This design was run with modified .lib files in place of the original ASAP7 PDK's. Gate delays, capacitances and power were changed (see the excerpt below), so these are not the results of the original ASAP7. The PDK's .lef, .gds and wire RC files are unchanged.

## src/rtl/csa_resolver_pkg.sv

```systemverilog
// Shared types and helpers for the carry-save resolver.
// Exports csa_state_e and cnt_width() for sizing chunk counters.
package csa_resolver_pkg;

    typedef enum logic [1:0] {
        CSA_IDLE,
        CSA_BUSY,
        CSA_DONE
    } csa_state_e;

    // $clog2 yields 0 for n==1; a counter still needs one bit.
    function automatic int cnt_width(int n);
        return (n > 1) ? $clog2(n) : 1;
    endfunction

endpackage

```

## src/rtl/csa_resolver_chunk_adder.sv

```systemverilog
// Combinational CW-bit adder used for one chunk of the resolve.
// Ports: a, b (CW), cin -> s (CW), cout.
module csa_chunk_adder #(
    parameter int CW = 4
) (
    input  logic [CW-1:0] a,
    input  logic [CW-1:0] b,
    input  logic          cin,
    output logic [CW-1:0] s,
    output logic          cout
);

    logic [CW:0] total;

    always_comb begin
        total = {1'b0, a} + {1'b0, b} + {{CW{1'b0}}, cin};
        s     = total[CW-1:0];
        cout  = total[CW];
    end

endmodule

```

## src/rtl/csa_resolver.sv

```systemverilog
// Resolves a carry-save sum/carry pair into binary, CW bits per cycle.
// Ports: clk_i, rst_ni, in_valid_i/in_ready_o, sum_i, carry_i,
//   out_valid_o/out_ready_i, result_o, cout_o.
// Macro CSA_RESOLVER_ZERO_SKIP_EN: finish early once upper bits are zero.
module csa_resolver
    import csa_resolver_pkg::*;
#(
    parameter int DW = 16,
    parameter int CW = 4
) (
    input  logic          clk_i,
    input  logic          rst_ni,
    input  logic          in_valid_i,
    output logic          in_ready_o,
    input  logic [DW-1:0] sum_i,
    input  logic [DW-1:0] carry_i,
    output logic          out_valid_o,
    input  logic          out_ready_i,
    output logic [DW-1:0] result_o,
    output logic          cout_o
);

    localparam int NCHUNK = DW / CW;
    localparam int CNTW   = cnt_width(NCHUNK);

    if (DW % CW != 0) begin : g_bad_cw
        $error("csa_resolver: DW must be a multiple of CW");
    end

    csa_state_e      state_q;
    logic [CNTW-1:0] cnt_q;
    logic [DW-1:0]   sum_q;
    logic [DW-1:0]   car_q;
    logic [DW-1:0]   res_q;
    logic            cin_q;
    logic            cout_q;
    logic            in_rdy_q;
    logic            out_vld_q;

    logic [CW-1:0]   a_c;
    logic [CW-1:0]   b_c;
    logic [CW-1:0]   s_c;
    logic            co_c;
    logic            done_c;
    logic [DW-1:0]   res_nxt;

    csa_chunk_adder #(.CW(CW)) u_add (
        .a    (a_c),
        .b    (b_c),
        .cin  (cin_q),
        .s    (s_c),
        .cout (co_c)
    );

    always_comb begin
        a_c     = sum_q[int'(cnt_q)*CW +: CW];
        b_c     = car_q[int'(cnt_q)*CW +: CW];
        res_nxt = res_q;
        res_nxt[int'(cnt_q)*CW +: CW] = s_c;
        done_c  = (int'(cnt_q) == NCHUNK - 1);
`ifdef CSA_RESOLVER_ZERO_SKIP_EN
        // No carry out and nothing left above: the rest is zero.
        if (!co_c && (((sum_q | car_q) >> ((int'(cnt_q) + 1) * CW)) == '0)) begin
            done_c  = 1'b1;
            res_nxt = res_nxt & ~({DW{1'b1}} << ((int'(cnt_q) + 1) * CW));
        end
`endif
    end

    always_ff @(posedge clk_i or negedge rst_ni) begin
        if (!rst_ni) begin
            state_q   <= CSA_IDLE;
            cnt_q     <= '0;
            sum_q     <= '0;
            car_q     <= '0;
            res_q     <= '0;
            cin_q     <= 1'b0;
            cout_q    <= 1'b0;
            in_rdy_q  <= 1'b1;
            out_vld_q <= 1'b0;
        end else begin
            unique case (state_q)
                CSA_IDLE: begin
                    if (in_valid_i) begin
                        sum_q    <= sum_i;
                        car_q    <= carry_i;
                        cnt_q    <= '0;
                        cin_q    <= 1'b0;
                        in_rdy_q <= 1'b0;
                        state_q  <= CSA_BUSY;
                    end
                end
                CSA_BUSY: begin
                    res_q <= res_nxt;
                    cin_q <= co_c;
                    cnt_q <= cnt_q + 1'b1;
                    if (done_c) begin
                        cout_q    <= co_c;
                        out_vld_q <= 1'b1;
                        state_q   <= CSA_DONE;
                    end
                end
                CSA_DONE: begin
                    if (out_ready_i) begin
                        out_vld_q <= 1'b0;
                        in_rdy_q  <= 1'b1;
                        state_q   <= CSA_IDLE;
                    end
                end
                default: begin
                    out_vld_q <= 1'b0;
                    in_rdy_q  <= 1'b1;
                    state_q   <= CSA_IDLE;
                end
            endcase
        end
    end

    assign in_ready_o  = in_rdy_q;
    assign out_valid_o = out_vld_q;
    assign result_o    = res_q;
    assign cout_o      = cout_q;

endmodule

```

## config.mk

```make
export PLATFORM = asap7
export DESIGN_NAME = csa_resolver
export DESIGN_NICKNAME = d
export VERILOG_FILES = /design/src/rtl/csa_resolver_pkg.sv /design/src/rtl/csa_resolver_chunk_adder.sv /design/src/rtl/csa_resolver.sv
export SDC_FILE = /design/constraint.sdc
export NUM_CORES = 1
export LEC_CHECK = 0
export BUFFER_PORTS_ARGS = -buffer_cell BUFx3_ASAP7_75t_R
export CAP_MARGIN = 20
export CORE_MARGIN = 1.5
export CORE_UTILIZATION = 63
export CORNER = WC
export CTS_BUF_LIST = BUFx4_ASAP7_75t_R BUFx8_ASAP7_75t_R
export DETAILED_ROUTE_END_ITERATION = 12
export GPL_ROUTABILITY_DRIVEN = 0
export PLACE_DENSITY_LB_ADDON = 0.2
export SYNTH_ARGS = -nofsm -noshare
export SYNTH_HDL_FRONTEND = slang
export SYNTH_SLANG_ARGS = --single-unit
export WC_NLDM_LIB_FILES = /design/modified/asap7sc7p5t_AO_RVT_SS_nldm_211120.lib /design/modified/asap7sc7p5t_INVBUF_RVT_SS_nldm_220122.lib /design/modified/asap7sc7p5t_OA_RVT_SS_nldm_211120.lib /design/modified/asap7sc7p5t_SIMPLE_RVT_SS_nldm_211120.lib /design/modified/asap7sc7p5t_SEQ_RVT_SS_nldm_220123.lib
```

## constraint.sdc

```tcl
# times in ps, capacitances in fF
create_clock -name clk_i -period 2150 [get_ports clk_i]
set_clock_uncertainty 10 [all_clocks]
set_input_delay 322.5 -clock clk_i [delete_from_list [all_inputs] [get_ports clk_i]]
set_output_delay 322.5 -clock clk_i [all_outputs]
set_load 2 [all_outputs]
```

## asap7_excerpts/config.mk

```make
# Excerpt of asap7/config.mk
# The design's config.mk overrides what is set with ?=.
export DONT_USE_CELLS          = *x1p*_ASAP7* *xp*_ASAP7*
export DONT_USE_CELLS          += SDF* ICG*
export IO_PLACER_H             ?= M4
export IO_PLACER_V             ?= M5
export PLACE_DENSITY ?= 0.60
export MIN_ROUTING_LAYER       ?= M2
export MIN_CLK_ROUTING_LAYER   ?= M4
export MAX_ROUTING_LAYER       ?= M7
```

## asap7_excerpts/tech.lef

```lef
# Excerpt of asap7/lef/asap7_tech_1x_201209.lef
LAYER M2
  TYPE ROUTING ;
  DIRECTION HORIZONTAL ;
  WIDTH 0.018 ;
  PITCH 0.045 0.036 ;
END M2
LAYER M3
  TYPE ROUTING ;
  DIRECTION VERTICAL ;
  PITCH 0.036 ;
  WIDTH 0.018 ;
END M3
LAYER M4
  TYPE ROUTING ;
  DIRECTION HORIZONTAL ;
  PITCH 0.048 ;
  WIDTH 0.024 ;
END M4
LAYER M5
  TYPE ROUTING ;
  DIRECTION VERTICAL ;
  PITCH 0.048 ;
  WIDTH 0.024 ;
END M5
LAYER M6
  TYPE ROUTING ;
  DIRECTION HORIZONTAL ;
  PITCH 0.064 ;
  WIDTH 0.032 ;
END M6
LAYER M7
  TYPE ROUTING ;
  DIRECTION VERTICAL ;
  PITCH 0.064 ;
  WIDTH 0.032 ;
  TYPE ROUTING ;
  DIRECTION VERTICAL ;
END M7
# Excerpt of asap7/lef/asap7sc7p5t_28_R_1x_220121a.lef
SITE asap7sc7p5t
  CLASS CORE ;
  SIZE 0.054 BY 0.270 ;
END asap7sc7p5t
```

## asap7_excerpts/setRC.tcl

```tcl
# Excerpt of asap7/setRC.tcl
# Resistance in kohm and capacitance in fF, per um of wire. Final timing uses extracted values instead.
set_layer_rc -layer M2 -resistance 4.62311E-02 -capacitance 1.84542E-01
set_layer_rc -layer M3 -resistance 3.63251E-02 -capacitance 1.53955E-01
set_layer_rc -layer M4 -resistance 2.03083E-02 -capacitance 1.89434E-01
set_layer_rc -layer M5 -resistance 1.93005E-02 -capacitance 1.71593E-01
set_layer_rc -layer M6 -resistance 1.18619E-02 -capacitance 1.76146E-01
set_layer_rc -layer M7 -resistance 1.25311E-02 -capacitance 1.47030E-01
set_wire_rc -signal -resistance 3.23151E-02 -capacitance 1.73323E-01
set_wire_rc -clock -resistance 5.13971E-02 -capacitance 1.44549E-01
```

## asap7_excerpts/modified/cells.lib

```liberty
/* modified .lib: these are not the original PDK's values */
/* Excerpt of the modified library that the flow read. Cells: for some kinds of gate, the type with
   the most total area after synthesis of the first run. It also covers part of the worst setup path
   after synthesis of the first run. Delay tables are given for some arcs of that path, cut to the
   rows and columns near its slews and loads. Of an arc's conditions, only those that set its delay
   on the path are kept. Further tables are examples, with their first few index points only. Units
   and nominal conditions, the same in each file, are given once. Everything else is left out. */
/* /design/modified/asap7sc7p5t_AO_RVT_SS_nldm_211120.lib (modified) */
library (asap7sc7p5t_AO_RVT_SS_nldm_211120) {
  delay_model : table_lookup;
  capacitive_load_unit (1,ff);
  leakage_power_unit : "1pW";
  time_unit : "1ps";
  voltage_unit : "1V";
  nom_voltage : 0.63;
  lu_table_template (delay_template_7x7_x1) {
    variable_1 : input_net_transition;
    variable_2 : total_output_net_capacitance;
  }
  power_lut_template (power_template_7x7_x1) {
    variable_1 : input_transition_time;
    variable_2 : total_output_net_capacitance;
  }
  cell (AO21x1_ASAP7_75t_R) {
    area : 0.08748;
    leakage_power () {
      value : 1771.08;
    }
    pin (Y) {
      direction : output;
      function : "(A1 * A2) + (B)";
      timing () {
        related_pin : "B";
        timing_sense : positive_unate;
        timing_type : combinational;
        when : "(!A1 * A2)";
        cell_fall (delay_template_7x7_x1) {
          index_1 ("20, 40, 80");
          index_2 ("0.72, 1.44");
          values ( \
            "60.7272, 68.7888", \
            "68.9169, 76.9826", \
            "80.7363, 89.3868" \
          );
        }
      }
      internal_power () {
        related_pin : "B";
        when : "(!A1 * !A2)";
        rise_power (power_template_7x7_x1) {
          index_1 ("5, 10");
          index_2 ("0.72, 1.44, 2.88");
          values ( \
            "0.0899985, 0.0929508, 0.0952071", \
            "0.0873915, 0.0904581, 0.0929276" \
          );
        }
      }
    }
    pin (A1) {
      direction : input;
      capacitance : 0.483636;
    }
    pin (A2) {
      direction : input;
      capacitance : 0.496557;
    }
    pin (B) {
      direction : input;
      capacitance : 0.497393;
    }
  }
}
/* /design/modified/asap7sc7p5t_INVBUF_RVT_SS_nldm_220122.lib (modified) */
library (asap7sc7p5t_INVBUF_RVT_SS_nldm_211120) {
  lu_table_template (delay_template_7x7_x1) {
    variable_1 : input_net_transition;
    variable_2 : total_output_net_capacitance;
  }
  cell (BUFx2_ASAP7_75t_R) {
    area : 0.0729;
    leakage_power () {
      value : 1659.59;
    }
    pin (Y) {
      direction : output;
      function : "A";
      timing () {
        related_pin : "A";
        timing_sense : positive_unate;
        timing_type : combinational;
        cell_fall (delay_template_7x7_x1) {
          index_1 ("10, 20, 40");
          index_2 ("2.88, 5.76, 11.52");
          values ( \
            "40.0898, 49.4245, 66.5067", \
            "44.3763, 53.6985, 70.8109", \
            "52.6817, 61.9669, 78.9018" \
          );
        }
      }
    }
    pin (A) {
      direction : input;
      capacitance : 0.511565;
    }
  }
  cell (INVx1_ASAP7_75t_R) {
    area : 0.04374;
    leakage_power () {
      value : 1188.03;
    }
    pin (Y) {
      direction : output;
      function : "!A";
      timing () {
        related_pin : "A";
        timing_sense : negative_unate;
        timing_type : combinational;
        cell_fall (delay_template_7x7_x1) {
          index_1 ("40, 80");
          index_2 ("1.44, 2.88");
          values ( \
            "29.6522, 40.2245", \
            "40.6412, 55.475" \
          );
        }
      }
    }
    pin (A) {
      direction : input;
      capacitance : 0.503526;
    }
  }
}
/* /design/modified/asap7sc7p5t_OA_RVT_SS_nldm_211120.lib (modified) */
library (asap7sc7p5t_OA_RVT_SS_nldm_211120) {
  lu_table_template (delay_template_7x7_x1) {
    variable_1 : input_net_transition;
    variable_2 : total_output_net_capacitance;
  }
  cell (OA21x2_ASAP7_75t_R) {
    area : 0.10206;
    leakage_power () {
      value : 3568.82;
    }
    pin (Y) {
      direction : output;
      function : "(A1 * B) + (A2 * B)";
      timing () {
        related_pin : "B";
        timing_sense : positive_unate;
        timing_type : combinational;
        when : "(A1 * !A2)";
        cell_fall (delay_template_7x7_x1) {
          index_1 ("10, 20");
          index_2 ("1.44, 2.88, 5.76");
          values ( \
            "32.5045, 37.978, 47.4102", \
            "37.0641, 42.5431, 51.9883" \
          );
        }
      }
    }
    pin (A1) {
      direction : input;
      capacitance : 0.436054;
    }
    pin (A2) {
      direction : input;
      capacitance : 0.461485;
    }
    pin (B) {
      direction : input;
      capacitance : 0.451867;
    }
  }
}
/* /design/modified/asap7sc7p5t_SIMPLE_RVT_SS_nldm_211120.lib (modified) */
library (asap7sc7p5t_SIMPLE_RVT_SS_nldm_211120) {
  lu_table_template (delay_template_7x7_x1) {
    variable_1 : input_net_transition;
    variable_2 : total_output_net_capacitance;
  }
  power_lut_template (power_template_7x7_x1) {
    variable_1 : input_transition_time;
    variable_2 : total_output_net_capacitance;
  }
  cell (AND2x2_ASAP7_75t_R) {
    area : 0.08748;
    leakage_power () {
      value : 2755.32;
    }
    pin (Y) {
      direction : output;
      function : "(A * B)";
      timing () {
        related_pin : "B";
        timing_sense : positive_unate;
        timing_type : combinational;
        cell_fall (delay_template_7x7_x1) {
          index_1 ("10, 20, 40");
          index_2 ("1.44, 2.88");
          values ( \
            "53.0348, 61.3124", \
            "59.3271, 67.6005", \
            "72.0012, 80.1231" \
          );
        }
      }
    }
    pin (A) {
      direction : input;
      capacitance : 0.411696;
    }
    pin (B) {
      direction : input;
      capacitance : 0.451157;
    }
  }
  cell (FAx1_ASAP7_75t_R) {
    area : 0.20412;
    leakage_power () {
      value : 2328;
    }
    pin (CON) {
      direction : output;
      function : "(!A * !B) + (!A * !CI) + (!B * !CI)";
      timing () {
        related_pin : "B";
        timing_sense : negative_unate;
        timing_type : combinational;
        when : "(!A * CI)";
        cell_rise (delay_template_7x7_x1) {
          index_1 ("10, 20, 40, 80");
          index_2 ("0.72, 1.44");
          values ( \
            "33.9303, 43.793", \
            "36.6818, 46.6362", \
            "42.9196, 52.868", \
            "54.5788, 65.9639" \
          );
        }
      }
    }
    pin (SN) {
      direction : output;
      function : "(A * B * !CI) + (A * !B * CI) + (!A * B * CI) + (!A * !B * !CI)";
    }
    pin (A) {
      direction : input;
      capacitance : 2.10177;
    }
    pin (B) {
      direction : input;
      capacitance : 2.29971;
    }
    pin (CI) {
      direction : input;
      capacitance : 1.74512;
    }
  }
  cell (NAND2x1_ASAP7_75t_R) {
    area : 0.08748;
    leakage_power () {
      value : 1336.07;
    }
    pin (Y) {
      direction : output;
      function : "(!A) + (!B)";
      timing () {
        related_pin : "A";
        timing_sense : negative_unate;
        timing_type : combinational;
        cell_rise (delay_template_7x7_x1) {
          index_1 ("5, 10");
          index_2 ("0.72, 1.44");
          values ( \
            "15.7, 20.6783", \
            "17.4246, 22.4456" \
          );
        }
      }
    }
    pin (A) {
      direction : input;
      capacitance : 0.860156;
    }
    pin (B) {
      direction : input;
      capacitance : 0.859733;
    }
  }
  cell (NOR2x1_ASAP7_75t_R) {
    area : 0.08748;
    leakage_power () {
      value : 1717.71;
    }
    pin (Y) {
      direction : output;
      function : "(!A * !B)";
      internal_power () {
        related_pin : "B";
        rise_power (power_template_7x7_x1) {
          index_1 ("5, 10");
          index_2 ("0.72, 1.44, 2.88");
          values ( \
            "0.222038, 0.22527, 0.227044", \
            "0.216085, 0.219961, 0.223204" \
          );
        }
      }
    }
    pin (A) {
      direction : input;
      capacitance : 1.05303;
    }
    pin (B) {
      direction : input;
      capacitance : 1.07033;
    }
  }
  cell (NOR3x1_ASAP7_75t_R) {
    area : 0.16038;
    pin (Y) {
      direction : output;
      function : "(!A * !B * !C)";
      timing () {
        related_pin : "B";
        timing_sense : negative_unate;
        timing_type : combinational;
        cell_rise (delay_template_7x7_x1) {
          index_1 ("20, 40, 80");
          index_2 ("1.44, 2.88, 5.76");
          values ( \
            "35.1685, 48.0737, 73.5984", \
            "41.3215, 54.7445, 80.2035", \
            "48.8851, 65.0847, 93.222" \
          );
        }
      }
    }
    pin (A) {
      direction : input;
      capacitance : 1.38505;
    }
    pin (B) {
      direction : input;
      capacitance : 1.3426;
    }
    pin (C) {
      direction : input;
      capacitance : 1.29207;
    }
  }
  cell (OR2x2_ASAP7_75t_R) {
    area : 0.08748;
    pin (Y) {
      direction : output;
      function : "(A) + (B)";
      timing () {
        related_pin : "B";
        timing_sense : positive_unate;
        timing_type : combinational;
        cell_fall (delay_template_7x7_x1) {
          index_1 ("20, 40");
          index_2 ("1.44, 2.88, 5.76");
          values ( \
            "45.778, 51.9545, 62.1159", \
            "53.1427, 59.2703, 69.378" \
          );
        }
      }
    }
    pin (A) {
      direction : input;
      capacitance : 0.55345;
    }
    pin (B) {
      direction : input;
      capacitance : 0.569581;
    }
  }
  cell (OR3x1_ASAP7_75t_R) {
    area : 0.08748;
    leakage_power () {
      value : 1610.33;
    }
    pin (Y) {
      direction : output;
      function : "(A) + (B) + (C)";
    }
    pin (A) {
      direction : input;
      capacitance : 0.642539;
    }
    pin (B) {
      direction : input;
      capacitance : 0.597757;
    }
    pin (C) {
      direction : input;
      capacitance : 0.598366;
    }
  }
  cell (TIEHIx1_ASAP7_75t_R) {
    area : 0.04374;
    leakage_power () {
      value : 1.97491;
    }
    pin (H) {
      direction : output;
      function : "1";
    }
  }
  cell (XNOR2x2_ASAP7_75t_R) {
    area : 0.16038;
    leakage_power () {
      value : 4788.74;
    }
    pin (Y) {
      direction : output;
      function : "(A * B) + (!A * !B)";
      timing () {
        related_pin : "A";
        timing_sense : positive_unate;
        timing_type : combinational;
        when : "B";
        cell_rise (delay_template_7x7_x1) {
          index_1 ("5, 10");
          index_2 ("1.44, 2.88, 5.76");
          values ( \
            "29.6478, 35.1193, 44.5732", \
            "30.8782, 36.3517, 45.8064" \
          );
        }
      }
    }
    pin (A) {
      direction : input;
      capacitance : 0.857081;
    }
    pin (B) {
      direction : input;
      capacitance : 0.815851;
    }
  }
}
/* /design/modified/asap7sc7p5t_SEQ_RVT_SS_nldm_220123.lib (modified) */
library (asap7sc7p5t_SEQ_RVT_SS_nldm_220123) {
  lu_table_template (delay_template_7x7) {
    variable_1 : input_net_transition;
    variable_2 : total_output_net_capacitance;
  }
  power_lut_template (passive_power_template_7x1) {
    variable_1 : input_transition_time;
  }
  cell (DFFASRHQNx1_ASAP7_75t_R) {
    area : 0.37908;
    leakage_power () {
      value : 5365.88;
    }
    pin (QN) {
      direction : output;
      function : "IQN";
      timing () {
        related_pin : "CLK";
        timing_sense : non_unate;
        timing_type : rising_edge;
        cell_fall (delay_template_7x7) {
          index_1 ("5, 10");
          index_2 ("1.44, 2.88, 5.76");
          values ( \
            "128.269, 148.568, 177.955", \
            "130.919, 151.222, 180.589" \
          );
        }
      }
    }
    pin (CLK) {
      direction : input;
      capacitance : 0.538138;
      internal_power () {
        when : "(!D * !RESETN * !SETN * !QN)";
        rise_power (passive_power_template_7x1) {
          index_1 ("5, 10");
          values ( \
            "0.290807, 0.288654" \
          );
        }
      }
    }
    pin (D) {
      direction : input;
      capacitance : 0.654486;
    }
    pin (RESETN) {
      direction : input;
      capacitance : 0.872991;
    }
    pin (SETN) {
      direction : input;
      capacitance : 1.27275;
    }
    ff (IQN,IQNN) {
      clear : "!SETN";
      clocked_on : "CLK";
      next_state : "!D";
      preset : "!RESETN";
    }
  }
}
```

(results with the modified .lib)
* Yosys cells after proc, flatten, opt, wreduce, memory -nomap -nowiden
Index checks and enable logic that the tools add are counted.
Word-level totals: register bits 56, input port bits 36, output and inout bits 19, logic and storage cells 47
Cells by class: add/sub/neg operators 4, eq/ne operators 6, shifts and indexed selects 4, muxes and demuxes 14, bitwise operators 2, reduce and logical (&&, ||, !) cells 8
Operators with widths (number):
- $neg A4 Y33 | 1
- $shift A4 B33 Y16 const A | 1
- $shiftx A4 B33 Y16 | 1
- $shiftx A16 B5 Y4 | 2
- $bwmux W16 | 1
- $reduce_and A3 Y1 | 3
- $mux W2 | 4
- $ne A2 B2 Y1 const B | 3
- $pmux W1 S3 | 2
- $pmux W2 S3 | 1
- $reduce_and A2 Y1 | 3
- $add A4 B4 Y5 | 1
- $add A5 B1 Y5 | 1
- $eq A2 B1 Y1 const B | 2
- $mux W1 | 4
- $pmux W2 S2 | 1
- $add A2 B1 Y2 const B | 1
- $eq A2 B2 Y1 const B | 1
- $logic_not A2 Y1 | 1
- $not A1 Y1 | 2
- $pmux W1 S2 | 1
- $reduce_bool A2 Y1 | 1

* Logic depth before layout (Yosys ltp)
Gate-level depths: netlist of the first run.
word-level depth 5, depth in mapped cells 13

* By module
Synthesis of the first run repeated with hierarchy kept, for this count alone.
Unflattened totals: cell total of the unflattened synthesis 283, area total of the unflattened synthesis 42.472 um^2
Modules (own cells, without submodules):
- csa_resolver | instances 1, cells an instance 269, area each 40.664 um^2, sequential area each 21.228 um^2
- csa_chunk_adder | instances 1, cells an instance 14, area each 1.808 um^2, sequential area each 0.000 um^2

* Least setup slack after synthesis of the first run
No wires, ideal clock.
kind reg2reg, start point register cnt_q[0], end point register res_q[3] (netlist: result_o[3]), setup time 51.9 ps, arrival 822.1 ps, data required time 2088.1 ps, path slack 1266.0 ps, cell stages (with the launch flop) 13, clock period less this slack 884.0 ps, cells stage by stage DFFASRHQNx1 BUFx6f BUFx2 AND2x2 AO21x1 OR2x2 OA21x2 FAx1 INVx1 AO21x1 AND4x2 NOR3x1 OA31x2
On the way: cells in the longest elaborated chain, start to end 5, elaborated cells on any way between the ends 8, those cells by class add/sub: 3; shift: 4; mux: 1
RTL lines:
- from (decl) | RTL line csa_resolver.sv:31 | logic [CNTW-1:0] cnt_q;
- from (signal assigned) | RTL line csa_resolver.sv:96 | cnt_q <= cnt_q + 1'b1;
- $shiftx A16 B5 Y4 (on tied branches) | RTL line csa_resolver.sv:56, csa_resolver.sv:57
- $add A4 B4 Y5 | RTL line csa_resolver_chunk_adder.sv:16 | total = {1'b0, a} + {1'b0, b} + {{CW{1'b0}}, cin};
- $add A5 B1 Y5 | RTL line csa_resolver_chunk_adder.sv:16
- $shiftx A4 B33 Y16 | RTL line csa_resolver.sv:59 | res_nxt[int'(cnt_q)*CW +: CW] = s_c;
- $bwmux W16 (*) | RTL line csa_resolver.sv:59
- to (signal assigned) | RTL line csa_resolver.sv:94 | res_q <= res_nxt;
- to (decl) | RTL line csa_resolver.sv:34 | logic [DW-1:0] res_q;
Mark *: on every way between the ends. The rest lies on a longest branch, timed or not. A chain may end at the register's enable or synchronous reset.

* Worst setup path in the final report of the first run
start point register cnt_q[0], end point register res_q[1] (netlist: result_o[1])
The elaborated chain is that of the path after synthesis.

* Cells and area after synthesis of the first run, for the excerpt's cell types
Cells by type:
- DFFASRHQNx1 | number 56, total area 21.228 um^2
- AO21x1 | number 50, total area 4.374 um^2
- NOR2x1 | number 34, total area 2.974 um^2
- NAND2x1 | number 18, total area 1.575 um^2
- OA21x2 | number 14, total area 1.429 um^2
- AND2x2 | number 16, total area 1.400 um^2
- INVx1 | number 31, total area 1.356 um^2
- BUFx2 | number 15, total area 1.094 um^2
- XNOR2x2 | number 3, total area 0.481 um^2
- FAx1 | number 2, total area 0.408 um^2
- OR3x1 | number 4, total area 0.350 um^2
- OR2x2 | number 3, total area 0.262 um^2
- NOR3x1 | number 1, total area 0.160 um^2
- TIEHIx1 | number 1, total area 0.044 um^2
- types not in the excerpt (14) | number 36, total area 5.686 um^2
- total | number 284, total area 42.821 um^2

* Slew, load and delay along the worst setup path after synthesis of the first run
No wires, ideal clock.
Launch: kind reg2reg, launch clock arrival 0.0 ps
Arc by arc:
- DFFASRHQNx1 | timing arc CLK -> QN, edge in and out rise -> fall, input transition 0.0 ps, load 4.30 fF, cell delay 160.4 ps
- BUFx6f | timing arc A -> Y, edge in and out fall -> fall, input transition 104.9 ps, load 7.04 fF, cell delay 65.0 ps
- BUFx2 | timing arc A -> Y, edge in and out fall -> fall, input transition 27.2 ps, load 4.81 fF, cell delay 53.6 ps
- AND2x2 | timing arc B -> Y, edge in and out fall -> fall, input transition 36.7 ps, load 0.50 fF, cell delay 64.6 ps
- AO21x1 | timing arc B -> Y, edge in and out fall -> fall, input transition 22.6 ps, load 0.57 fF, cell delay 60.1 ps
- OR2x2 | timing arc B -> Y, edge in and out fall -> fall, input transition 26.7 ps, load 0.45 fF, cell delay 44.0 ps
- OA21x2 | timing arc B -> Y, edge in and out fall -> fall, input transition 15.4 ps, load 2.30 fF, cell delay 38.2 ps
- FAx1 | timing arc B -> CON, edge in and out fall -> rise, input transition 27.3 ps, load 0.50 fF, cell delay 36.0 ps
- INVx1 | timing arc A -> Y, edge in and out rise -> fall, input transition 62.8 ps, load 2.74 fF, cell delay 47.7 ps
- AO21x1 | timing arc B -> Y, edge in and out fall -> fall, input transition 52.0 ps, load 0.47 fF, cell delay 69.6 ps
- AND4x2 | timing arc D -> Y, edge in and out fall -> fall, input transition 24.1 ps, load 1.78 fF, cell delay 61.7 ps
- NOR3x1 | timing arc B -> Y, edge in and out fall -> rise, input transition 27.8 ps, load 3.10 fF, cell delay 52.6 ps
- OA31x2 | timing arc A2 -> Y, edge in and out rise -> rise, input transition 77.4 ps, load 0.65 fF, cell delay 68.7 ps
At the end point: arrival 822.1 ps, data required time 2088.1 ps, path slack 1266.0 ps

(results with the modified .lib)
==> results.md, run 1 <==
- The flow ran to the end, and the final reports show no timing, DRC or antenna violations.
- The category of the worst setup path launch point is a register.
- The final critical delay including setup and external delays is 930 ps.
- The count of yosys warnings during synthesis is 1.
- In this run the remaining antenna-violating nets after routing total 0.
- The multi-input combinational cells in the finished layout cover a total of 18.6 um2.
- The final-report hold violation count came to 0.
- The synthesized area per cell is 0.151 um2.
- The worst min-delay path class is reg -> reg.
- The die footprint is 126 um2.
- TritonCTS built the clock tree.
- For this design the total switching power over the nets is 0.0608 mW.
- The first-pass GRT wire length is 1160 um.
- The initial core utilization is 0.644.
- The setup-violating endpoint count in the final report is 0.
- The number of buffer and inverter instances along the worst setup path is 3.
- The count of buffers added on input and output ports is 54.
- The floorplan has 30 rows.
- The share of total power dissipated in the clock network is 0.062.
- The most used flip-flop cell after synthesis is DFFASRHQNx1_ASAP7_75t_R.
- After synthesis, the largest family of logic cells by area is compound AO/OA/AOI/OAI gates.
- The routed design has 707 um of wire.
- For the final routed database, the setup TNS stands at 0 ps.
- The max-slew headroom at the worst pin is 0.242.
- The overall die height is 11.2 um.
- The detailed router finished its first iteration with 84 violations.
- The kind of critical path is reg -> reg.
- The number of global-route vias before repair came to 2619.
- The upper clock frequency limit is 1080 MHz.
- The XOR/XNOR share of the synthesized area is 0.0112.
- Of all nets on the critical path, the largest fanout is 25.
- Post-CTS timing repair inserted 0 buffers for setup.
- The critical path goes through BUFx2 -> INVx2 -> AO21x1 -> OR2x2 -> OA21x2 -> FAx1 -> INVx1 -> FAx1 -> AND3x1 -> AO21x1.
- The vias per cell is 6.10.
- The filler cell count is 343.
- The floorplan step defined a core boundary enclosing 66.5 um2.
- Of the total power, combinational logic draws 0.583.
- The static leakage is 516 nW.
- The sum of net half-perimeters after detailed placement is 555 um.
- The routed length per placed instance is 1.59 um.
- The total overflow left after global routing is 0.
- The part of the Yosys area used for sequential elements is 0.496.
- The register area is 21.2 um2.
- The H-tree was split into 2 levels.
- Entering global routing, the biggest net connects 65 pins.
- The synthesized netlist occupies a cell area of 42.8 um2.
- In the routed design, unresolved DRC markers number 0.
- The final hold slack is 127 ps.
- The clock sink count is 56.
- The area fraction in compound gates after synthesis came to 0.228.
- The kind of capture point of the worst setup path is a register.
- The data required time at the worst endpoint is 2202 ps.
- Cell internal power was estimated by the tool at 0.127 mW.
- The transition time at the pin with the least slew margin is 243 ps.
- After clock tree synthesis, the clock-pin slew on the worst setup and hold paths is 53 ps.
- The count of max-cap constraint violations is 0.
- The number of max-slew violations in the final report is 0.
- The post-route clock period utilization is 0.433.
- The overall global routing resource usage is 0.0701.
- The register share of total power is 0.355.
- The delay of the slowest cell on the worst path is 129 ps.
- The number of antenna diodes in the final layout is 0.
- The share of synthesized cell area in full adder, half adder and majority cells is 0.0157.
- The net count of the finished layout is 425.
- Setup repair after global routing left no endpoint under its margin.
- Of the cells placed in the final design, the portion with a size suffix greater than 1 is 0.317.
- The post-cts gate resize count is 0.
- The data arrival time of the critical path is 982 ps.
- The source-to-sink clock delay at the later pin of the worst-skew pair is 103 ps.
- On the critical path, the stage with the largest delay is an instance of DFFASRHQNx1_ASAP7_75t_R.
- The clock passes through at most 2 buffers.
- After synthesis, the netlist uses 28 different library cells.
- Of all flip-flops after synthesis, the portion carrying an async set or reset was 1.00.
- The horizontal die dimension is 11.2 um.
- The total power divided by cell area is 3690 nW/um2.
- The area growth from synthesis to layout is 19.2%.
- The total of hold buffers inserted after clock tree synthesis is 0.
- The number of instances in the synthesized netlist is 284.
- Setup slack on the worst reg-to-reg path comes out at 1220 ps.
- The number of vias after detailed routing is 2716.
- The root buffer cell is BUFx4_ASAP7_75t_R.
- The switching portion of total power is 0.323.
- Of the total synthesized cell area, the portion taken by AND, OR, NAND and NOR gates is 0.180.
- The count of state elements after synthesis is 56.
- The fraction of the core area covered by cells at the end of the flow is 0.768.
- The number of CTS-inserted buffers is 5.
- The count of pins on the block boundary is 55.
- VDD sags by at most 1.14 mV.
- The number of iterations in the first detailed-routing pass is 3.
- The kind of cell with the highest combined delay along the critical path is buffers and inverters.
cell families after synthesis:
logic type | Yosys count
buf+inv | 49
xor+xnor | 3
simple gates | 85
other cells | 1
fa+ha+maj | 4
flops | 56
compound gates | 86
state kept, by name, indices dropped and copies added, names as in the netlist:
name,flops
car_q,16
result_o,16
sum_q,16
cnt_q,2
state_q,2
cin_q,1
cout_o,1
in_ready_o,1
out_valid_o,1
cell usage after synthesis (2+ instances only):
| master | count | area, um2 |
|---|---|---|
| AND2x2_ASAP7_75t_R | 16 | 1.40 |
| AND2x4_ASAP7_75t_R | 3 | 0.437 |
| AND3x1_ASAP7_75t_R | 5 | 0.437 |
| AO211x2_ASAP7_75t_R | 8 | 1.87 |
| AO21x1_ASAP7_75t_R | 50 | 4.37 |
| AO22x1_ASAP7_75t_R | 2 | 0.262 |
| AO32x1_ASAP7_75t_R | 3 | 0.350 |
| BUFx2_ASAP7_75t_R | 15 | 1.09 |
| DFFASRHQNx1_ASAP7_75t_R | 56 | 21.2 |
| FAx1_ASAP7_75t_R | 2 | 0.408 |
| INVx1_ASAP7_75t_R | 31 | 1.36 |
| MAJx2_ASAP7_75t_R | 2 | 0.262 |
| NAND2x1_ASAP7_75t_R | 18 | 1.57 |
| NOR2x1_ASAP7_75t_R | 34 | 2.97 |
| OA211x2_ASAP7_75t_R | 3 | 0.350 |
| OA21x2_ASAP7_75t_R | 14 | 1.43 |
| OA31x2_ASAP7_75t_R | 4 | 0.875 |
| OR2x2_ASAP7_75t_R | 3 | 0.262 |
| OR3x1_ASAP7_75t_R | 4 | 0.350 |
| XNOR2x2_ASAP7_75t_R | 3 | 0.481 |
worst min-delay path: stages, from the launching register on:
cell	delay (ps)
DFFASRHQNx1_ASAP7_75t_R	134
NAND2x1_ASAP7_75t_R	19
OA21x2_ASAP7_75t_R	30
power groups by stage:
stage / sequential (mW) / combinational (mW) / clock, mW
global placement: 0.0677 / 0.108 / 0
finish: 0.0668 / 0.110 / 0.0116
floorplan: 0.0672 / 0.0964 / 0
detailed placement: 0.0679 / 0.110 / 0
global route: 0.0677 / 0.114 / 0.0123
CTS: 0.0669 / 0.110 / 0.0117
final timing paths:
path | start | endpoint | cells after the start
max | cnt_q[0] | result_o[1] | 10
min | cout_o | cout_o | 2
max reg2reg | cnt_q[0] | result_o[1] | 10
min reg2reg | cout_o | cout_o | 2
max in group asynchronous | rst_ni | in_ready_o | 2
min in group asynchronous | rst_ni | result_o[6] | 1
cell usage in the layout (no fill, tap or decap):
master                    n
NOR2x1_ASAP7_75t_R       34
AND4x2_ASAP7_75t_R        1
OR2x2_ASAP7_75t_R         3
NOR3x1_ASAP7_75t_R        1
OR3x1_ASAP7_75t_R         4
BUFx2_ASAP7_75t_R         3
BUFx5_ASAP7_75t_R         1
MAJx2_ASAP7_75t_R         2
OA21x2_ASAP7_75t_R       14
AO22x2_ASAP7_75t_R        1
OAI21x1_ASAP7_75t_R       1
INVx1_ASAP7_75t_R        31
INVx2_ASAP7_75t_R         1
AND2x4_ASAP7_75t_R        3
DFFASRHQNx1_ASAP7_75t_R  56
AO22x1_ASAP7_75t_R        2
XNOR2x2_ASAP7_75t_R       3
BUFx4_ASAP7_75t_R         5
AND2x2_ASAP7_75t_R       16
AND3x1_ASAP7_75t_R        5
NAND2x1_ASAP7_75t_R      18
AO21x1_ASAP7_75t_R       50
TIEHIx1_ASAP7_75t_R      56
AO32x1_ASAP7_75t_R        3
OA31x2_ASAP7_75t_R        4
AO211x2_ASAP7_75t_R       8
OA211x2_ASAP7_75t_R       3
BUFx3_ASAP7_75t_R        54
FAx1_ASAP7_75t_R          2
per-stage QoR:
stage,instances,power [mW],setup slack (ps),area (um2)
3_3_place_gp,440,0.176,1257,50.5
3_5_place_dp,440,0.178,1231,50.5
2_1_floorplan,339,0.164,1266,45.2
6_report,445,0.188,1220,51.0
5_1_grt,445,0.195,1177,51.0
4_1_cts,445,0.189,1221,51.0
cell type report:
| cell class | count | share of cell area |
|---|---|---|
| Inverter | 32 | 0.0277 |
| Sequential cell | 56 | 0.416 |
| Multi-Input combinational cell | 178 | 0.365 |
| Timing Repair Buffer | 58 | 0.0991 |
| Tie cell | 56 | 0.0480 |
| Clock buffer | 5 | 0.0100 |
| Tap cell | 60 | 0.0343 |
routing by layer:
metal / global-route usage / wire (um) / vias up
M6: 0 / 0 / 0
M1: - / - / 1068
M2: 0.150 / 248 / 1467
M5: 0.0249 / 34 / 0
M4: 0.0202 / 66 / 29
M7: 0 / 0 / -
M3: 0.147 / 357 / 152
Power figures use the tool's default switching activity.
==> run 2: changes to the inputs <==
ABC_AREA = 1   (was not set)
CORE_UTILIZATION = 59   (was 63)
clock period = 940 ps   (was 2150 ps; I/O delays follow)
(results with the modified .lib)
==> results.md, run 2 <==
- The top-area cell type share of the netlist area is 0.451.
- The final total negative setup slack is 0 ps.
- The maximum fanout count along the critical path is 15.
- The area fraction in compound gates after synthesis is 0.160.
- Hold timing on the final database bottoms out at a slack of 18.1 ps.
- The worst register-to-register path has a depth of 13.
- STA classifies the critical path endpoint as a register.
- The critical path is of the reg -> reg type.
- The count of pins on the block boundary is 55.
- The clock-pin transition on the worst setup and hold timing paths is 59 ps.
- The number of design-rule violations left by the first detailed-router iteration is 55.
- The setup-violating endpoint count in the final report is 0.
- The routed design uses 376 um of M3 wire.
- The combined area of all synthesized cells is 47.1 um2.
- In this run, post-CTS repair resized a total of 0 instances.
- The sum of net half-perimeters after detailed placement is 623 um.
- The number of H-tree branching levels is 2.
- The filler cell count is 441.
- The number of global-route vias before repair is 2810.
- The die footprint is 142 um2.
- The maximum VDD drop is 2.43 mV.
- The final critical delay including setup and external delays is 817 ps.
- The count of port buffers added during placement is 54.
- The number of setup buffers added after CTS is 0.
- TritonCTS built the clock tree.
- DFFASRHQNx1_ASAP7_75t_R takes more of the synthesized area than any other cell.
- After synthesis the netlist holds a flip-flop and latch count of 56.
- The slowest cell on the critical path is DFFASRHQNx1_ASAP7_75t_R.
- The post-route antenna net violation count is 0.
- In this run the critical register-to-register path is captured at cin_q.
- The overall global routing resource usage is 0.0720.
- The number of antenna diodes in the final layout is 0.
- The root buffer cell chosen for the clock tree is BUFx4_ASAP7_75t_R.
- The largest family of logic cells by synthesized area is simple AND/OR/NAND/NOR gates.
- The number of cell rows is 32.
- The DRC violation count after routing is 0.
- In the synthesized netlist the dominant register cell turns out to be DFFASRHQNx1_ASAP7_75t_R.
- The initial utilization of the core area, before any placement, comes to 0.611.
- Summed over all nets, wire length on M4 after detailed routing comes to 90 um.
- The synthesized netlist contains 29 unique library cells.
- The source-to-sink clock delay at the later pin of the worst-skew pair is 107 ps.
- The most frequent cell on the critical path is INVx1_ASAP7_75t_R.
- The number of vias after detailed routing is 2986.
- Setup repair after global routing left no endpoint under its margin.
- The delay of the slowest cell on the worst path is 204 ps.
- The most common library cell in the layout ignoring fill and taps is NAND2x1_ASAP7_75t_R.
- Dividing total power by cell area gives a power density of 7950 nW/um2.
- Synthesis handed over a netlist of 319 instances.
- The part of the Yosys area used for sequential elements is 0.451.
- Counting flops with an async set or reset pin after synthesis yields a share of 1.00.
- Of the total synthesized cell area, the portion taken by full adders, half adders and majority gates is 0.00867.
- The worst register-to-register path begins at cnt_q[1].
- The signal on the critical path passes through INVx11 -> NAND2x1 -> OA22x2 -> OA211x2 -> FAx1 -> INVx1 -> FAx1 -> INVx1 -> NAND2x1 -> INVx1 -> OAI21x1 -> INVx1 -> OAI22x1.
- The total detailed-routing wirelength is 791 um.
- The path class of the tightest hold or removal check is in -> async.
- The transition time at the pin with the least slew margin is 268 ps.
- The number of hold buffers added after CTS was 0.
- STA classifies the critical path startpoint as a register.
- The horizontal die dimension is 11.9 um.
- Of the total synthesized cell area, the portion taken by AND, OR, NAND and NOR gates is 0.275.
- Data on the critical path arrives at its endpoint at 866 ps.
- The setup slack on the worst flop-to-flop path is 123 ps.
- In this run the worst setup path begins at cnt_q[1].
- The number of CTS-inserted buffers is 5.
- The die is 11.9 um tall.
- The number of max-slew violations in the final report is 0.
- In the routed layout, each cell is associated on average with a via count of 6.08.
- In the synthesized netlist, the cells that appear most often are 58 x NAND2x1_ASAP7_75t_R, 56 x DFFASRHQNx1_ASAP7_75t_R, 51 x INVx1_ASAP7_75t_R.
- The number of iterations in the first detailed-routing pass is 3.
- The final-report hold violation count was 0.
- The first-pass GRT wire length is 1330 um.
- The count of max-cap constraint violations is 0.
- Entering global routing, the biggest net connects 33 pins.
- The fraction of layout cells with a size suffix above 1 is 0.337.
- The maximum buffer depth of the clock tree is 2.
- In the layout the commonest cells are 58 x NAND2x1_ASAP7_75t_R, 56 x DFFASRHQNx1_ASAP7_75t_R, 56 x TIEHIx1_ASAP7_75t_R.
- The run finished with clean final reports.
- The upper clock frequency limit is 1220 MHz.
- For this run, the number of Yosys warnings is 1.
- The M2 wire length is 294 um.
- The data required time at the worst endpoint is 989 ps.
- The synthesized area per cell is 0.148 um2.
- The most instantiated library cell after synthesis is NAND2x1_ASAP7_75t_R.
- By area the synthesized netlist is led by DFFASRHQNx1_ASAP7_75t_R 45%, NAND2x1_ASAP7_75t_R 11%, OA21x2_ASAP7_75t_R 6.5%.
- In this run the tightest slew margin relative to its limit is 0.161.
- The static leakage is 606 nW.
- The total global routing overflow is 0.
- Counting every sink on the clock net gives 56.
- The post-route clock period utilization is 0.869.
- At the end of the flow, the number of nets in the layout was 464.
- The core region area is 77.0 um2.
- The routed length per placed instance is 1.61 um.
- The XOR/XNOR share of the synthesized area is 0.00682.
- The synthesis-to-finish area growth is 17.4%.
[run 2: changes by cell type in the layout (fill, tap and decap cells not counted), sizes merged, moves of 8 or more]
cell | previous run | this run
OA21 | 14 | 30
NAND2 | 18 | 67
NOR2 | 34 | 13
AO21 | 50 | 19
INV | 32 | 58
OAI21 | 1 | 11
NAND3 | 0 | 16
AO211 | 8 | 0
[run 2: layer usage]
layer	part of all wire	up-vias	global-route usage
M1	-	1136	-
M2	0.37	1657	0.165
M3	0.48	161	0.141
M4	0.11	32	0.0243
M5	0.038	0	0.0236
M6	0	0	0
M7	0	-	0
[run 2: worst max-delay path by stage]
stage / endpoint / depth (start not counted)
6_report: cin_q / 13
5_1_grt: cin_q / 13
4_1_cts: cin_q / 13
3_5_place_dp: cin_q / 13
3_3_place_gp: cin_q / 13
2_1_floorplan: cin_q / 15
[run 2: critical path, delay by kind of cell, from the launching register on]
family / cells / cell delay, ps
and+or+nand+nor: 2 / 75
adders and majority gates: 2 / 98
buffers and inverters: 5 / 191
DFF: 1 / 204
AOI/OAI and AO/OA: 4 / 189
[run 2: metrics by stage]
step | util | total power [mW] | setup slack (ps) | cell area, um2 | cells
2_1_floorplan | - | 0.385 | 186 | 49.5 | 374
3_3_place_gp | 0.708 | 0.408 | 154 | 54.5 | 483
3_5_place_dp | 0.708 | 0.412 | 135 | 54.5 | 483
4_1_cts | 0.718 | 0.441 | 125 | 55.2 | 491
5_1_grt | 0.718 | 0.455 | 89.1 | 55.2 | 491
6_report | 0.718 | 0.439 | 123 | 55.2 | 491
[run 2: layout make-up]
class / instances / area, um2 / share of cell area
clock buffer: 5 / 0.510 / 0.00924
inverter: 55 / 2.61 / 0.0472
clock inverter: 3 / 0.219 / 0.00396
multi-input combinational: 192 / 21.2 / 0.384
sequential: 56 / 21.2 / 0.384
tap: 64 / 1.87 / 0.0338
tie: 56 / 2.45 / 0.0443
timing repair buffer: 60 / 5.16 / 0.0934
[run 2: cells by family (layout without fill, tap and decap cells)]
kind of cell / Yosys count / count (layout)
buffers and inverters: 70 / 123
AO/OA/AOI/OAI: 71 / 71
other: 1 / 56
AND/OR/NAND/NOR: 117 / 117
adder cells (fa/ha/maj): 2 / 2
XOR/XNOR: 2 / 2
flip-flops: 56 / 56
[run 2: power breakdown]
group	internal, mW	total (mW)	switching, mW
combinational	0.131	0.259	0.127
clock	0.0111	0.0305	0.0194
sequential	0.133	0.150	0.0168
==> run 3: changes to the inputs <==
CORE_UTILIZATION = 45   (was 59)
clock period = 1010 ps   (was 940 ps; I/O delays follow)
(results with the modified .lib)
==> results.md, run 3 (synthesis results as in run 2) <==
- The run finished with clean final reports.
- The DRC violation count after routing is 0.
- Headroom to the max-slew limit came out at 0.238.
- The post-route non-filler standard cell count is 499.
- The clock sink count is 56.
- Using the TritonRoute via totals, the vias-per-cell ratio works out to 5.78.
- After global routing the overflow that remains totals 0.
- The number of H-tree branching levels is 2.
- Hold is met by 35.3 ps.
- The initialized floorplan defines 37 standard-cell rows.
- The overall global routing resource usage is 0.0573.
- For the worst flop-to-flop path, the logic depth is 13.
- Summing all multi-input logic gate instances after layout gives 21.2 um2.
- The number of max-slew violations in the final report came to 0.
- The transition time at the pin with the least slew margin is 244 ps.
- The final-report hold violation count is 0.
- The initial core utilization is 0.462.
- The post-cts gate resize count is 0.
- The static leakage is 610 nW.
- At the worst endpoint, the required time is 1066 ps.
- Setup violations remaining at the end of the flow were counted as 0.
- The count of antenna diodes in the layout is 0.
- Buffers placed on the I/O ports in this run total 54.
- The horizontal die dimension is 13.2 um.
- The critical path is of the reg -> reg type.
- At the end of the flow, the number of nets in the layout was 462.
- Counting the fill cells in the layout gives 594.
- The beginning of the worst register-to-register path is cnt_q[0].
- STA puts the critical path data arrival time at 905 ps.
- The total of hold buffers inserted after clock tree synthesis is 0.
- In the finished design, the share of the clock period the worst path needs comes to 0.840.
- The number of setup buffers added after CTS is 0.
- The die footprint is 175 um2.
- The fraction of layout cells with a size suffix above 1 is 0.334.
- The root buffer cell is BUFx4_ASAP7_75t_R.
- The category of the worst setup path launch point is a register.
- For this block, the via count after detailed routing is 2882.
- The setup slack on the worst flop-to-flop path is 161 ps.
- The core region area is 102 um2.
- The maximum buffer depth of the clock tree is 2.
- The worst min-delay path class is in -> async.
- The count of max-cap constraint violations is 0.
- The detailed router finished its first iteration with 97 violations.
- The most common library cell in the layout ignoring fill and taps is NAND2x1_ASAP7_75t_R.
- The post-route antenna net violation count is 0.
- The pre-CTS setup slack is 170 ps.
- Setup repair after global routing left no endpoint under its margin.
- The number of global-route vias before repair came to 2670.
- The final critical delay including setup and external delays is 849 ps.
- The clock-pin transition on the worst setup and hold timing paths is 60 ps.
- Entering global routing, the biggest net connects 49 pins.
- Dividing the detail-routed wire length by the instance count gives 1.60 um.
- The overall die height is 13.2 um.
- The synthesis-to-finish area growth is 18.4%.
- The TritonCTS clock tree is built.
- Setup slack on the critical path of the routed design comes to 161 ps.
- The library cells used most frequently in the layout, excluding fill and tap cells, are 58 x NAND2x1_ASAP7_75t_R, 56 x DFFASRHQNx1_ASAP7_75t_R, 56 x TIEHIx1_ASAP7_75t_R.
- In this run the power density over the cells is 7370 nW/um2.
- The final total negative setup slack is 0 ps.
- The count of pins on the block boundary is 55.
- The endpoint of the lowest-slack register-to-register path is cin_q.
- The kind of capture point of the worst setup path is a register.
- The first TritonRoute pass finished after 3 iterations.
- The number of CTS-inserted buffers is 5.
- Counting tap cells, the placed design contains a total of 491 instances.
- For the worst-skew pair, the clock arrives at the later sink with an insertion delay of 109 ps.
- Static timing analysis puts the maximum clock frequency at 1180 MHz.
- The register area is 21.2 um2.
- The final layout contains routed wiring with a total length of 796 um.
- The first global-routing pass estimated 1330 um of wire.
- The sum of net half-perimeters after detailed placement is 609 um.
- The maximum VDD drop is 2.59 mV.
- Along the worst path, the maximum fanout reaches 20.
## run 3: worst max path at each step
stage,from,slack [ps],depth (start not counted),to
floorplan,cnt_q[1],256,15,cin_q
global placement,cnt_q[0],183,13,cin_q
detailed placement,cnt_q[0],170,13,cin_q
CTS,cnt_q[0],163,13,cin_q
global route,cnt_q[0],128,13,cin_q
finish,cnt_q[0],161,13,cin_q
## run 3: where the power goes
part	total (mW)	internal, mW	switching (mW)
sequential	0.138	0.124	0.0142
clock	0.0320	0.0119	0.0201
combinational	0.241	0.121	0.119
total	0.411	0.257	0.153
## run 3: metal layers
metal | part of all wire | global-route usage | up-vias | wire length [um]
M1 | - | - | 1132 | -
M2 | 0.44 | 0.136 | 1610 | 348
M3 | 0.45 | 0.105 | 105 | 358
M4 | 0.077 | 0.0256 | 35 | 61
M5 | 0.033 | 0.0165 | 0 | 26
M6 | 0 | 0 | 0 | 0
M7 | 0 | 0 | - | 0
## run 3: area by class of cell
cell class	instances	area share
clock buffers	5	0.00916
clock inverters	3	0.00916
inverters	55	0.0468
multi-input cells	192	0.381
flip-flops and latches	56	0.381
well taps	74	0.0387
tie cells	56	0.0440
repair buffers	58	0.0906
## run 3: metrics by stage
stage	instance area [um2]	total power [mW]	util
floorplan	49.5	0.359	-
global placement	54.7	0.381	0.536
detailed placement	54.7	0.383	0.536
CTS	55.7	0.414	0.546
global route	55.7	0.427	0.546
finish	55.7	0.411	0.546
## run 3: critical path, stage by stage (launching register included)
cell and delay [ps]:
DFFASRHQNx1_ASAP7_75t_R 153, BUFx2_ASAP7_75t_R 138, NAND2x1_ASAP7_75t_R 66, OA22x2_ASAP7_75t_R 64, OA211x2_ASAP7_75t_R 74, FAx1_ASAP7_75t_R 40, INVx1_ASAP7_75t_R 49, FAx1_ASAP7_75t_R 56
INVx1_ASAP7_75t_R 33, NAND2x1_ASAP7_75t_R 25, INVx1_ASAP7_75t_R 20, OAI21x1_ASAP7_75t_R 27, INVx1_ASAP7_75t_R 23, OAI22x1_ASAP7_75t_R 25
